===== config.mk =====
export PLATFORM = ihp-sg13g2
export DESIGN_NAME = bec_trace
export DESIGN_NICKNAME = d
export VERILOG_FILES = /design/src/rtl/bec_trace.sv
export SDC_FILE = /design/constraint.sdc
export NUM_CORES = 1
export LEC_CHECK = 0
export ABC_AREA = 1
export BUFFER_PORTS_ARGS = -buffer_cell sg13g2_buf_4
export CORE_ASPECT_RATIO = 0.75
export CORE_UTILIZATION = 50
export DETAILED_ROUTE_END_ITERATION = 7
export HOLD_SLACK_MARGIN = 0.05
export PLACE_DENSITY = 0.7
export SLEW_MARGIN = 10
export SYNTH_ARGS = -nofsm -noshare
export SYNTH_HDL_FRONTEND = slang
export SYNTH_SLANG_ARGS = --single-unit

===== constraint.sdc =====
create_clock -name clk -period 1.65 [get_ports clk]
set_input_delay 0.0825 -clock clk [delete_from_list [all_inputs] [get_ports clk]]
set_output_delay 0.0825 -clock clk [all_outputs]
set_load 0.005 [all_outputs]

===== src/rtl/bec_trace.sv =====
// Capture stage for the bec controller's 39-bit output vector.
// Optional MISR signature: define BEC_TRACE_MISR_EN.
module bec_trace #(
  parameter int DEPTH = 8,
  parameter int TS_W  = 16
) (
  input  logic            clk,
  input  logic            rst,
  input  logic [38:0]     y_in,
  input  logic            y_sample,
  input  logic            clr,
  output logic            rd_valid,
  input  logic            rd_ready,
  output logic [38:0]     rd_data,
  output logic [TS_W-1:0] rd_ts,
  output logic            ovf,
  output logic [15:0]     evt_cnt,
  output logic [7:0]      drop_cnt,
  output logic [38:0]     sig
);

  localparam int AW = $clog2(DEPTH);

  logic [AW:0]      wr_ptr;
  logic [AW:0]      rd_ptr;
  logic [AW-1:0]    wr_idx;
  logic [AW-1:0]    rd_idx;
  logic [38:0]      mem_y  [DEPTH];
  logic [TS_W-1:0]  mem_ts [DEPTH];
  logic [38:0]      last_y;
  logic [TS_W-1:0]  last_ts;
  logic [TS_W-1:0]  ts;
  logic             empty;
  logic             full;
  logic             hit;
  logic             pop;
  logic             push;
  logic             drop;

  assign wr_idx = wr_ptr[AW-1:0];
  assign rd_idx = rd_ptr[AW-1:0];
  assign empty  = (wr_ptr == rd_ptr);
  assign full   = (wr_ptr[AW] != rd_ptr[AW]) &&
                  (wr_idx == rd_idx);

  assign hit  = y_sample && (|y_in);
  assign pop  = !empty && rd_ready;
  // A pop frees a slot in the same cycle, so full+pop never drops.
  assign push = hit && (!full || pop);
  assign drop = hit && full && !pop;

  assign rd_valid = !empty;
  assign rd_data  = empty ? last_y  : mem_y[rd_idx];
  assign rd_ts    = empty ? last_ts : mem_ts[rd_idx];

  always_ff @(posedge clk) begin
    if (push && !clr) begin
      mem_y[wr_idx]  <= y_in;
      mem_ts[wr_idx] <= ts;
    end
  end

  always_ff @(posedge clk or negedge rst) begin
    if (!rst) begin
      wr_ptr   <= '0;
      rd_ptr   <= '0;
      last_y   <= '0;
      last_ts  <= '0;
      ts       <= '0;
      ovf      <= 1'b0;
      evt_cnt  <= '0;
      drop_cnt <= '0;
    end else if (clr) begin
      wr_ptr   <= '0;
      rd_ptr   <= '0;
      last_y   <= '0;
      last_ts  <= '0;
      ts       <= '0;
      ovf      <= 1'b0;
      evt_cnt  <= '0;
      drop_cnt <= '0;
    end else begin
      ts <= ts + 1'b1;
      if (pop) begin
        rd_ptr  <= rd_ptr + 1'b1;
        last_y  <= mem_y[rd_idx];
        last_ts <= mem_ts[rd_idx];
      end
      if (push) begin
        wr_ptr <= wr_ptr + 1'b1;
        if (evt_cnt != 16'hFFFF)
          evt_cnt <= evt_cnt + 16'd1;
      end
      if (drop) begin
        ovf <= 1'b1;
        if (drop_cnt != 8'hFF)
          drop_cnt <= drop_cnt + 8'd1;
      end
    end
  end

`ifdef BEC_TRACE_MISR_EN
  logic [38:0] misr;

  // x^39 + x^4 + 1, zero vectors still fold in.
  always_ff @(posedge clk or negedge rst) begin
    if (!rst) begin
      misr <= '0;
    end else if (clr) begin
      misr <= '0;
    end else if (y_sample) begin
      misr <= ({misr[37:0], 1'b0} ^
               (misr[38] ? 39'h11 : 39'h0)) ^ y_in;
    end
  end

  assign sig = misr;
`else
  assign sig = 39'h0;
`endif

endmodule


==> results of run 1 <==
[state kept, by name, indices dropped and copies added, names as in the netlist]
name,count
drop_cnt,8
evt_cnt,16
last_ts,16
last_y,39
mem_ts,128
mem_y,312
ovf,1
rd_ptr,4
ts,16
wr_ptr,4
[report_power, final]
part	internal [uW]	switching [uW]	total [uW]
Combinational	2510	2550	5060
Clock	8530	4170	12700
Sequential	19900	553	20500
Total	31000	7270	38200
[worst max-delay path by stage]
| stage | startpoint | to | slack, ns | cells after the start |
|---|---|---|---|---|
| 2_1_floorplan | evt_cnt[0]$_DFFE_PN0P_ | evt_cnt[10]$_DFFE_PN0P_ | 0.14 | 13 |
| 3_3_place_gp | y_in[15] | mem_ts[7][6]$_DFFE_PP_ | -0.67 | 13 |
| 3_5_place_dp | y_in[15] | mem_y[7][35]$_DFFE_PP_ | -0.86 | 14 |
| 4_1_cts | rd_ptr[0]$_DFFE_PN0P_ | rd_ts[14] | -0.16 | 11 |
| 5_1_grt | rd_ptr[1]$_DFFE_PN0P_ | rd_data[37] | -0.40 | 12 |
| 6_report | rd_ptr[1]$_DFFE_PN0P_ | rd_data[37] | -0.28 | 12 |
[cell usage in the layout, fill, tap and decap left out, types with 137 or more instances in the layout]
master	synthesis	layout
dfrbpq_1	544	541
nor2_1	171	161
buf_4	3	191
nand2_1	670	648
buf_1	233	290
buf_8	1	143
nand3_1	278	278
tiehi	1	440
a21oi_1	143	137
nand2b_1	176	176
inv_1	176	170
o21ai_1	307	307
[repair_timing]
action	4_1_cts	5_1_grt
hold endpoints to repair	129	3
hold buffers	45	1
setup buffers	101	51
pin swaps	77	55
setup endpoints to repair	542	574
gates resized for setup	253	143
[per-stage QoR]
stage | hold WS (ns) | cell area, um2
after floorplan | 0.1795 | 51140
after global placement | 0.2744 | 56150
after detailed placement | 0.2764 | 56180
after CTS | 0.05091 | 63860
after global routing | 0.07049 | 64860
final | 0.1067 | 64860
[per-layer routing]
metal	global-route usage (%)	vias to the layer above
Metal5	0	-
Metal4	0.2997	12
Metal3	19.67	722
Metal2	29.46	11150
Metal1	-	12190
[worst register-to-register path, stage by stage (launching register included)]
cell and delay, ns:
dfrbpq_2 0.19, buf_2 0.08, xor2_1 0.12, nor4_2 0.26
buf_1 0.13, nand2_2 0.07, buf_2 0.10, nor2b_2 0.11
buf_1 0.08, buf_1 0.07, buf_1 0.08, nor2_2 0.06
inv_1 0.08, nand2_2 0.09, buf_8 0.12, nand2_1 0.06
nand2_1 0.04
[cell type report]
| class | instances | area share (%) |
|---|---|---|
| Sequential cell | 544 | 41.09 |
| Multi-Input combinational cell | 1996 | 27.13 |
| Timing Repair Buffer | 816 | 18.09 |
| Clock buffer | 97 | 6.783 |
| Tie cell | 479 | 5.359 |
| Inverter | 177 | 1.538 |
| Antenna cell | 1 | 0.008392 |
[cell families after synthesis]
group           count (synthesis)
simple gates                 1379
other cells                     2
mux                             3
xor+xnor                        3
compound gates                611
buf+inv                       506
flops                         544
==> summary.txt, run 1 <==
Status
  • Status: finished, violations left
  • Failing checks: fanout limit, setup timing

Drt
  • Final WL: 113400 um
  • DR vias: 24070
  • 1st-pass router iterations: 5
  • Iter 0 DRT Violations: 1570
  • Antenna viol nets, final: 0
  • DRC viols: 0
  • Routed Metal4 length: 4554 um
  • Top layer in use: Metal5
  • Routed length on Metal3: 49810 um
  • Average wire per standard cell: 27.59 um
  • Metal2 Routed Length: 58990 um
  • Vias per inst: 5.856

STA
  • # setup viols final: 494
  • PnR worst setup slack: -0.2768 ns
  • Max-slew headroom: 80.29%
  • Min Tclk post-route: 1.927 ns
  • RSZ-0062 raised after global routing: true
  • Worst slew pin tran: 0.4942 ns
  • Slew Viols, Final: 0
  • Setup tns final: -40.38 ns
  • Final period utilization: 116.8%
  • Hold Vio Cnt, Final: 0
  • Post-Route Skew: 0.01089 ns
  • Number of max-fanout violations in the final report: 1
  • Max Clk Rate: 519.0 MHz

Logic synthesis
  • Simple-gate area share of the yosys netlist: 23.29%
  • Largest area contributor in the netlist: dfrbpq_1
  • Top_reg_cell synth: dfrbpq_1
  • Ranking of synthesized cells by area: dfrbpq_1 (56%), nand2_1 (10%), o21ai_1 (5.8%)
  • Top cell type's share of synthesized area: 55.90%
  • Most common cell in the netlist: nand2_1
  • Largest family of logic cells by synthesized area: simple AND/OR/NAND/NOR gates
  • Compound-Gate Fraction of Synth Area: 13.04%
  • Register area share after synthesis: 55.90%
  • Post-synthesis mux area share: 0.1142%
  • Netlist Area Pre-Place: 47670 um2
  • Xor/xnor share of the synthesized area: 0.09135%
  • Post-synth top cells: nand2_1 (670), dfrbpq_1 (544), o21ai_1 (307)
  • Synthesis Warnings: 1
  • Synth Register Bits: 544
  • Gate Count Post-Synth: 3048
  • Synth cell types: 28
  • Average size of a mapped cell: 15.64 um2

Clock network
  • Clock Path Buffers: 3
  • CTS Buf Count: 85
  • # clock sinks: 544
  • Clock latency at the later pin of the worst-skew pair: 0.33 ns
  • H-tree lvl count: 4
  • CTS tree: done
  • Reg clk slew, reported paths: 0.02 ns
  • CTS Root Cell: buf_16

Worst setup path
  • FF-to-FF path depth: 16
  • Critical path's slowest cell: nor4_2
  • Data required, critical path: 1.57 ns
  • Worst reg2reg startpoint: rd_ptr[1]$_DFFE_PN0P_
  • Critical path class: flop to primary output
  • R2R Setup Slk: -0.20 ns
  • Top cell by count, worst path: buf_16
  • Buf/Inv on CP: 8
  • Setup crit end kind: primary output
  • Critical Path Max Stage Delay: 0.26 ns
  • Critical Path AT: 1.84 ns
  • Crit Path Max Fanout: 7
  • Element type at the critical path start: flop
  • CP cell instances: buf_2, xor2_1, nor4_2, buf_1, nand2_2, buf_16, buf_16, buf_16, buf_16, buf_16, o21ai_1, buf_4
  • CP top delay family: buffers and inverters
  • Worst reg2reg endpoint: evt_cnt[1]$_DFFE_PN0P_

Layout
  • Register area: 26660 um2
  • Layout area overhead: 36.06%
  • Fin util: 68.83%
  • Final nets: 4143
  • Area of the multi-input gates: 17600 um2
  • Filler cell count: 4272
  • Non-filler cells, final: 4110
  • Ratio of cells with drive above 1 in the final layout: 16.06%

Worst hold path
  • Hold WC Path Type: primary input to flop
  • Hold Crit Depth: 4
  • Hold endpoint: mem_y[7][18]$_DFFE_PP_
  • Hold Crit Start: y_in[18]

Pwr
  • Pwr Total: 38230 uW
  • Leak pwr: 2.390 uW
  • Worst IR Drop VDD: 16.95 mV
  • PwrDens: 589.4 nW/um2

Place
  • DP Cell Count: 3845
  • Placer Congestion: 0.4721
  • Port Buffers: 124
  • HPWL Detailed: 83530 um
  • Pre-CTS setup slack: -0.8614 ns

Floorplan
  • Core area: 94240 um2
  • Die ar.: 118400 um2
  • Boundary Pins: 164
  • Row count: 70
  • Horiz. Die Dim: 391.6 um
  • Die Ht: 302.4 um
  • Initial Utilization: 50.59%
  • Taps Inserted: 0

GRT
  • Grt ovf: 0
  • Vias in the first global route: 24400
  • All-Layer GR Usage: 12.14%
  • First-pass GRT wire length: 173200 um
  • Initial antenna violation count: 1
  • Largest net degree at the start of global routing: 17

Run
  • Max Cap Viol: 0
Note: power is estimated with default switching activity, not from simulation.
==> inputs of run 2 (changes only) <==
MAX_ROUTING_LAYER = Metal4   (was unset)
==> run 2 against run 1 <==
Effect of this change:
- the flow still finishes with violations (fanout limit, setup timing)
- cell area rose by 0.23%
- maximum frequency up 6.6%
- register-to-register slack gained 0.14 ns
- hold slack worse by 0.0083 ns
- sequential power hardly changed
- critical path depth unchanged
- clock power is essentially flat
- cell count hardly changed
- first-iteration DRC count down 9.5%
- total power barely moved
- die area unchanged
- critical path type unchanged
- critical endpoint is now rd_ts[4]
- largest cell class unchanged
==> summary.txt, run 2 (synthesis results as in run 1) <==
Layout
  • Filler cell count: 4252 (-0.47%)
  • Most common cell after layout, fill and taps aside: nand2_1
  • Diode count: 0 (-1)
  • Fin util: 68.99% (+0.16 points)
  • Design Area, Final: 65010 um2 (+0.23%)
  • Top reg by flops: mem_y
  • Layout area overhead: 36.37%
  • Top flop regs: mem_y x312, mem_ts x128, last_y x39
  • Max FFs per register: 312 (unchanged)
  • Most frequent cells in the layout: nand2_1 (648), dfrbpq_1 (540), tiehi (440)
  • Final nets: 4145 (+0.048%)
  • Ratio of cells with drive above 1 in the final layout: 16.08% (+0.017 points)

STA
  • # setup viols final: 184 (-63%)
  • Setup tns final: -6.788 ns (+33.59 ns)
  • Number of max-fanout violations in the final report: 1 (unchanged)
  • Hold Vio Cnt, Final: 0 (unchanged)
  • Min Tclk post-route: 1.808 ns (-0.1188 ns)
  • Max-slew headroom: 80.01% (-0.28 points)
  • Worst slew pin tran: 0.5013 ns (+0.007061 ns)
  • Slew Viols, Final: 0 (unchanged)
  • Max Clk Rate: 553.1 MHz (+6.6%)
  • RSZ-0062 raised after global routing: true
  • Post-Route Skew: 0.007853 ns (-0.003036 ns)
  • PnR worst setup slack: -0.1580 ns (+0.1188 ns)
  • Final period utilization: 109.6% (-7.2 points)

Drt
  • Iter 0 DRT Violations: 1421 (-9.5%)
  • Final WL: 113300 um (about the same)
  • DR vias: 24070 (+0.0083%)
  • 1st-pass router iterations: 5 (unchanged)
  • Vias per inst: 5.855 (about the same)
  • Routed Metal4 length: 4523 um (-0.68%)
  • Metal2 Routed Length: 59010 um (about the same)
  • Antenna viol nets, final: 0 (unchanged)
  • Routed length on Metal3: 49800 um (about the same)
  • DRC viols: 0 (unchanged)
  • Average wire per standard cell: 27.57 um (about the same)

GRT
  • All-Layer GR Usage: 16.72% (+4.6 points)
  • Vias in the first global route: 24580 (+0.76%)
  • First-pass GRT wire length: 173800 um (+0.33%)
  • Initial antenna violation count: 0 (-1)
  • Grt ovf: 0 (unchanged)
  • Largest net degree at the start of global routing: 17 (unchanged)

Floorplan
  • Initial Utilization: 50.59% (unchanged)
  • Boundary Pins: 164 (unchanged)
  • Die Ht: 302.4 um (unchanged)
  • Horiz. Die Dim: 391.6 um (unchanged)
  • Taps Inserted: 0 (unchanged)
  • Core area: 94240 um2 (unchanged)
  • Row count: 70 (unchanged)
  • Die ar.: 118400 um2 (unchanged)

Pwr
  • Combinational share of power: 13.3% (about the same)
  • Clk network pwr share: 33.2% (about the same)
  • Leak pwr: 2.388 uW (-0.11%)
  • PwrDens: 588.5 nW/um2 (-0.15%)
  • Sequential share of power: 53.5% (about the same)
  • Int Pwr: 30990 uW (about the same)
  • Switch Pwr: 7269 uW (about the same)
  • Worst IR Drop VDD: 12.78 mV (-25%)
  • Pwr Total: 38260 uW (about the same)
  • Sw frac: 19.00% (about the same)

Worst setup path
  • Crit Path Max Fanout: 7 (unchanged)
  • Worst reg2reg startpoint: rd_ptr[1]$_DFFE_PN0P_
  • R2R Setup Slk: -0.06 ns (+0.14 ns)
  • Critical Path AT: 1.73 ns (-0.11 ns)
  • Crit. Startpoint: rd_ptr[1]$_DFFE_PN0P_
  • Element type at the critical path start: flop
  • Worst reg2reg endpoint: mem_y[0][9]$_DFFE_PP_
  • Data required, critical path: 1.57 ns (about the same)
  • Crit path capture: rd_ts[4]
  • Critical path class: flop to primary output
  • Setup crit end kind: primary output
  • FF-to-FF path depth: 14 (-2)

Clock network
  • CTS Buf Count: 85 (unchanged)
  • H-tree lvl count: 4 (unchanged)
  • CTS tree: done
  • # clock sinks: 544 (unchanged)
  • CTS Root Cell: buf_16
  • Clock Path Buffers: 3 (unchanged)
  • Reg clk slew, reported paths: 0.03 ns (about the same)
  • Clock latency at the later pin of the worst-skew pair: 0.32 ns (about the same)

Worst hold path
  • Hold WC Path Type: primary input to flop

Status
  • Status: finished, violations left
  • Failing checks: fanout limit, setup timing

Place
  • HPWL Detailed: 83530 um (unchanged)
  • Port Buffers: 124 (unchanged)
  • Pre-CTS setup slack: -0.8614 ns (unchanged)
  • Placer Congestion: 0.5808 (+23%)
  • DP Area: 56180 um2 (unchanged)

Run
  • Max Cap Viol: 0 (unchanged)
[run 2: how the worst min path moves through the flow]
stage / end / slack (ns) / cells past startpoint / from
after global routing: mem_y[4][19]$_DFFE_PP_ / 0.08 / 4 / y_in[19]
after global placement: mem_ts[0][0]$_DFFE_PP_ / 0.27 / 2 / mem_ts[0][0]$_DFFE_PP_
after floorplan: drop_cnt[0]$_DFFE_PN0P_ / 0.18 / 0 / rst
final: mem_y[7][19]$_DFFE_PP_ / 0.1 / 4 / y_in[19]
after detailed placement: mem_ts[1][7]$_DFFE_PP_ / 0.28 / 2 / mem_ts[1][7]$_DFFE_PP_
after CTS: mem_y[6][19]$_DFFE_PP_ / 0.05 / 4 / y_in[19]
[run 2: per-layer routing]
metal	vias to the layer above	GRT usage, %	share of wire (%)
Metal1	12190	-	-
Metal3	699	19.68	44
Metal4	0	0.4091	4.0
Metal5	-	-	0
Metal2	11180	29.34	52
[run 2: worst max-delay path: stages (launching register included)]
cell and delay [ns]:
dfrbpq_2 0.19, buf_2 0.08, xor2_1 0.11, nor4_2 0.20, buf_1 0.12, nand2_2 0.08
buf_16 0.11, buf_16 0.08, buf_16 0.07, buf_16 0.07, buf_16 0.07, o21ai_1 0.10
buf_4 0.12
[run 2: power groups by stage]
stage	combinational, uW	sequential (uW)	clock, uW
final	5080	20500	12700
after global routing	5560	20600	13200
after CTS	4820	20500	12700
after detailed placement	3910	20600	0
after global placement	3810	20500	0
after floorplan	2300	20400	0
[run 2: final cells by class]
class | count | area, um2 | area share [%]
timing repair buffer | 818 | 11880 | 18.27
tie | 479 | 3476 | 5.347
clock buffer | 97 | 4400 | 6.768
sequential | 544 | 26660 | 41.00
inverter | 177 | 997.9 | 1.535
multi-input combinational | 1996 | 17600 | 27.07
[run 2: repair_timing]
action / CTS / global route
setup buffers: 101 / 54
pin swaps: 77 / 57
endpoints found under the setup margin: 542 / 574
hold buffers: 45 / 1
hold endpoints to repair: 129 / 3
resized for setup: 253 / 161
[run 2: metrics by stage]
stage / hold slack (ns) / instances
final: 0.09840 / 4111
after detailed placement: 0.2764 / 3845
after global placement: 0.2744 / 3841
after floorplan: 0.1795 / 3525
after global routing: 0.07645 / 4111
after CTS: 0.05091 / 4085
==> inputs of run 3 (changes only) <==
--- a/config.mk
+++ b/config.mk
@@ -11,2 +11,3 @@
 export CORE_UTILIZATION = 50
+export CTS_CLUSTER_SIZE = 6
 export DETAILED_ROUTE_END_ITERATION = 7
--- a/constraint.sdc
+++ b/constraint.sdc
@@ -3,2 +3,2 @@
 set_output_delay 0.0825 -clock clk [all_outputs]
-set_load 0.005 [all_outputs]
+set_load 0.1 [all_outputs]
==> run 3 against run 2 <==
Effect of this change:
- the flow still finishes with violations (fanout limit, setup timing)
- highest routed layer unchanged
- clock skew is 0.0020 ns higher
- largest power group unchanged
- clock power is 16% higher
- core utilization is 8.3 points higher
- non-clock buffer count is 8 higher
- largest cell class unchanged
- first-iteration DRC count is 67% higher
- cell area is 12% higher
- cell count is 0.92% higher
- flip-flop and latch count stayed put
- hold slack better by 0.014 ns
- critical path type is now primary input to flop
- global-route usage is 1.4 points higher
- critical path depth is 5 higher
- setup slack worse by 0.16 ns
==> summary.txt, run 3 (synthesis results as in run 1) <==
Status
  • Failing checks: fanout limit, setup timing
  • Status: finished, violations left

Clock network
  • # clock sinks: 544 (unchanged)
  • CTS tree: done
  • H-tree lvl count: 4 (unchanged)
  • Clock latency at the later pin of the worst-skew pair: 0.34 ns (+0.02 ns)
  • CTS Root Cell: buf_16
  • CTS Buf Count: 108 (+27%)
  • Reg clk slew, reported paths: 0.02 ns (about the same)
  • Clock Path Buffers: 3 (unchanged)

GRT
  • Largest net degree at the start of global routing: 17 (unchanged)
  • Initial antenna violation count: 0 (unchanged)
  • Vias in the first global route: 25340 (+3.1%)
  • Grt ovf: 0 (unchanged)
  • All-Layer GR Usage: 18.15% (+1.4 points)
  • First-pass GRT wire length: 186700 um (+7.4%)

Layout
  • Non-filler cells, final: 4149 (+0.92%)
  • Top reg by flops: mem_y
  • Layout area overhead: 52.73%
  • Final nets: 4176 (+0.75%)
  • Diode count: 0 (unchanged)
  • Filler cell count: 3160 (-26%)
  • Most common cell after layout, fill and taps aside: dfrbpq_1
  • Max FFs per register: 312 (unchanged)
  • Most frequent cells in the layout: dfrbpq_1 (531), tiehi (440), nand2_2 (396)
  • Ratio of cells with drive above 1 in the final layout: 29.04% (+13 points)
  • Top flop regs: mem_y x312, mem_ts x128, last_y x39

STA
  • Final period utilization: 119.3% (+9.7 points)
  • Number of max-fanout violations in the final report: 1 (unchanged)
  • Min Tclk post-route: 1.968 ns (+0.1605 ns)
  • PnR worst setup slack: -0.3185 ns (-0.1605 ns)
  • Worst slew pin tran: 0.3314 ns (-0.1699 ns)
  • Hold Vio Cnt, Final: 0 (unchanged)
  • Fin Hold WS: 0.1127 ns (+0.01425 ns)
  • # setup viols final: 529 (+190%)
  • Setup tns final: -78.86 ns (-72.08 ns)
  • Slew Viols, Final: 0 (unchanged)
  • Max Clk Rate: 508.0 MHz (-8.2%)
  • Max-slew headroom: 86.78% (+6.8 points)
  • Post-Route Skew: 0.009815 ns (+0.001962 ns)
  • RSZ-0062 raised after global routing: true

Drt
  • Average wire per standard cell: 33.48 um (+21%)
  • Final WL: 138900 um (+23%)
  • DR vias: 26520 (+10%)
  • DRC viols: 0 (unchanged)
  • 1st-pass router iterations: 5 (unchanged)
  • Antenna viol nets, final: 0 (unchanged)
  • Iter 0 DRT Violations: 2374 (+67%)
  • Vias per inst: 6.392 (+9.2%)

Pwr
  • Clk network pwr share: 34.3% (+1.1 points)
  • Sequential share of power: 48.2% (-5.3 points)
  • Worst IR Drop VDD: 20.36 mV (+59%)
  • Switch Pwr: 9654 uW (+33%)
  • Sw frac: 22.55% (+3.5 points)
  • Leak pwr: 2.228 uW (-6.7%)
  • Combinational share of power: 17.5% (+4.2 points)
  • PwrDens: 588.1 nW/um2 (about the same)
  • Int Pwr: 33170 uW (+7.0%)

Floorplan
  • Taps Inserted: 0 (unchanged)
  • Boundary Pins: 164 (unchanged)
  • Core area: 94240 um2 (unchanged)
  • Row count: 70 (unchanged)
  • Horiz. Die Dim: 391.6 um (unchanged)
  • Die Ht: 302.4 um (unchanged)
  • Die ar.: 118400 um2 (unchanged)
  • Initial Utilization: 50.59% (unchanged)

Worst setup path
  • Critical path class: primary input to flop
  • Crit Path Max Fanout: 6 (-1)
  • Element type at the critical path start: primary input
  • Critical Path Max Stage Delay: 0.39 ns (+0.19 ns)
  • Critical path's slowest cell: nand4_1
  • Setup crit end kind: flop
  • Top cell by count, worst path: buf_8
  • Data required, critical path: 1.83 ns (+0.26 ns)
  • CP cell instances: buf_4, inv_2, nand4_1, buf_2, nor4_2, nand4_1, buf_4, nand2_2, nor2b_2, buf_8, nand3_1, buf_8, buf_16, buf_16, buf_8, nand2_2, o21ai_1
  • Critical Path AT: 2.15 ns (+0.42 ns)

Place
  • Pre-CTS setup slack: -0.9911 ns (-0.1297 ns)
  • HPWL Detailed: 84630 um (+1.3%)
  • DP Cell Count: 3856 (+0.29%)
  • Placer Congestion: 0.5966 (+2.7%)
  • Port Buffers: 124 (unchanged)

Worst hold path
  • Hold WC Path Type: primary input to flop

Run
  • Max Cap Viol: 0 (unchanged)
==> run 3: layout make-up <==
cell class | instances | area (um2) | area share, %
Sequential cell | 544 | 26670 | 36.63
Multi-Input combinational cell | 1996 | 19360 | 26.59
Timing Repair Buffer | 826 | 17060 | 23.42
Clock buffer | 126 | 5220 | 7.169
Tie cell | 479 | 3476 | 4.774
Inverter | 177 | 1023 | 1.405
Clock inverter | 1 | 7.258 | 0.009967
==> run 3: per-stage QoR <==
step | instance area (um2) | util (%) | total power, uW
after floorplan | 51290 | - | 24100
after global placement | 56290 | 59.73 | 25760
after detailed placement | 56330 | 59.77 | 25920
after CTS | 68750 | 72.95 | 41360
after global routing | 72810 | 77.26 | 43790
final | 72810 | 77.26 | 42820
==> run 3: metal layers <==
metal	GRT usage, %	up-vias	routed length, um
Metal1	-	12280	-
Metal2	32.43	12680	70540
Metal3	20.52	1568	56200
Metal4	0.9063	0	12160
Metal5	-	-	0
==> run 3: what timing repair did <==
item	4_1_cts	5_1_grt
hold buffers	43	0
resized for setup	757	464
pin swaps	71	133
endpoints found under the setup margin	525	568
endpoints found under the hold margin	147	0
setup buffers	77	80
==> run 3: power groups by stage <==
stage               clock network (uW)  registers (uW)  logic [uW]
floorplan                            0           20400        3710
global placement                     0           20500        5230
detailed placement                   0           20600        5350
CTS                              14500           20500        6320
global route                     15100           20700        7930
finish                           14700           20600        7500
==> run 3: path summary, 6_finish.rpt <==
kind	startpoint	endpoint	slack, ns	depth (start not counted)
setup / recovery	y_in[2]	mem_ts[4][14]$_DFFE_PP_	-0.32	17
hold / removal	y_in[0]	mem_y[6][0]$_DFFE_PP_	0.11	4
setup reg to reg	ts[1]$_DFF_PN0_	ts[15]$_DFF_PN0_	-0.15	15
hold reg to reg	mem_ts[5][4]$_DFFE_PP_	mem_ts[5][4]$_DFFE_PP_	0.28	2
max in group asynchronous	rst	ts[4]$_DFF_PN0_	1.07	3
min in group asynchronous	rst	last_y[24]$_DFFE_PN0P_	0.16	2
==> run 3: worst max-delay path, delay by kind of cell <==
| kind | cells | cell delay (ns) |
|---|---|---|
| compound gates | 1 | 0.07 |
| buf+inv | 9 | 0.88 |
| simple gates | 7 | 1.11 |
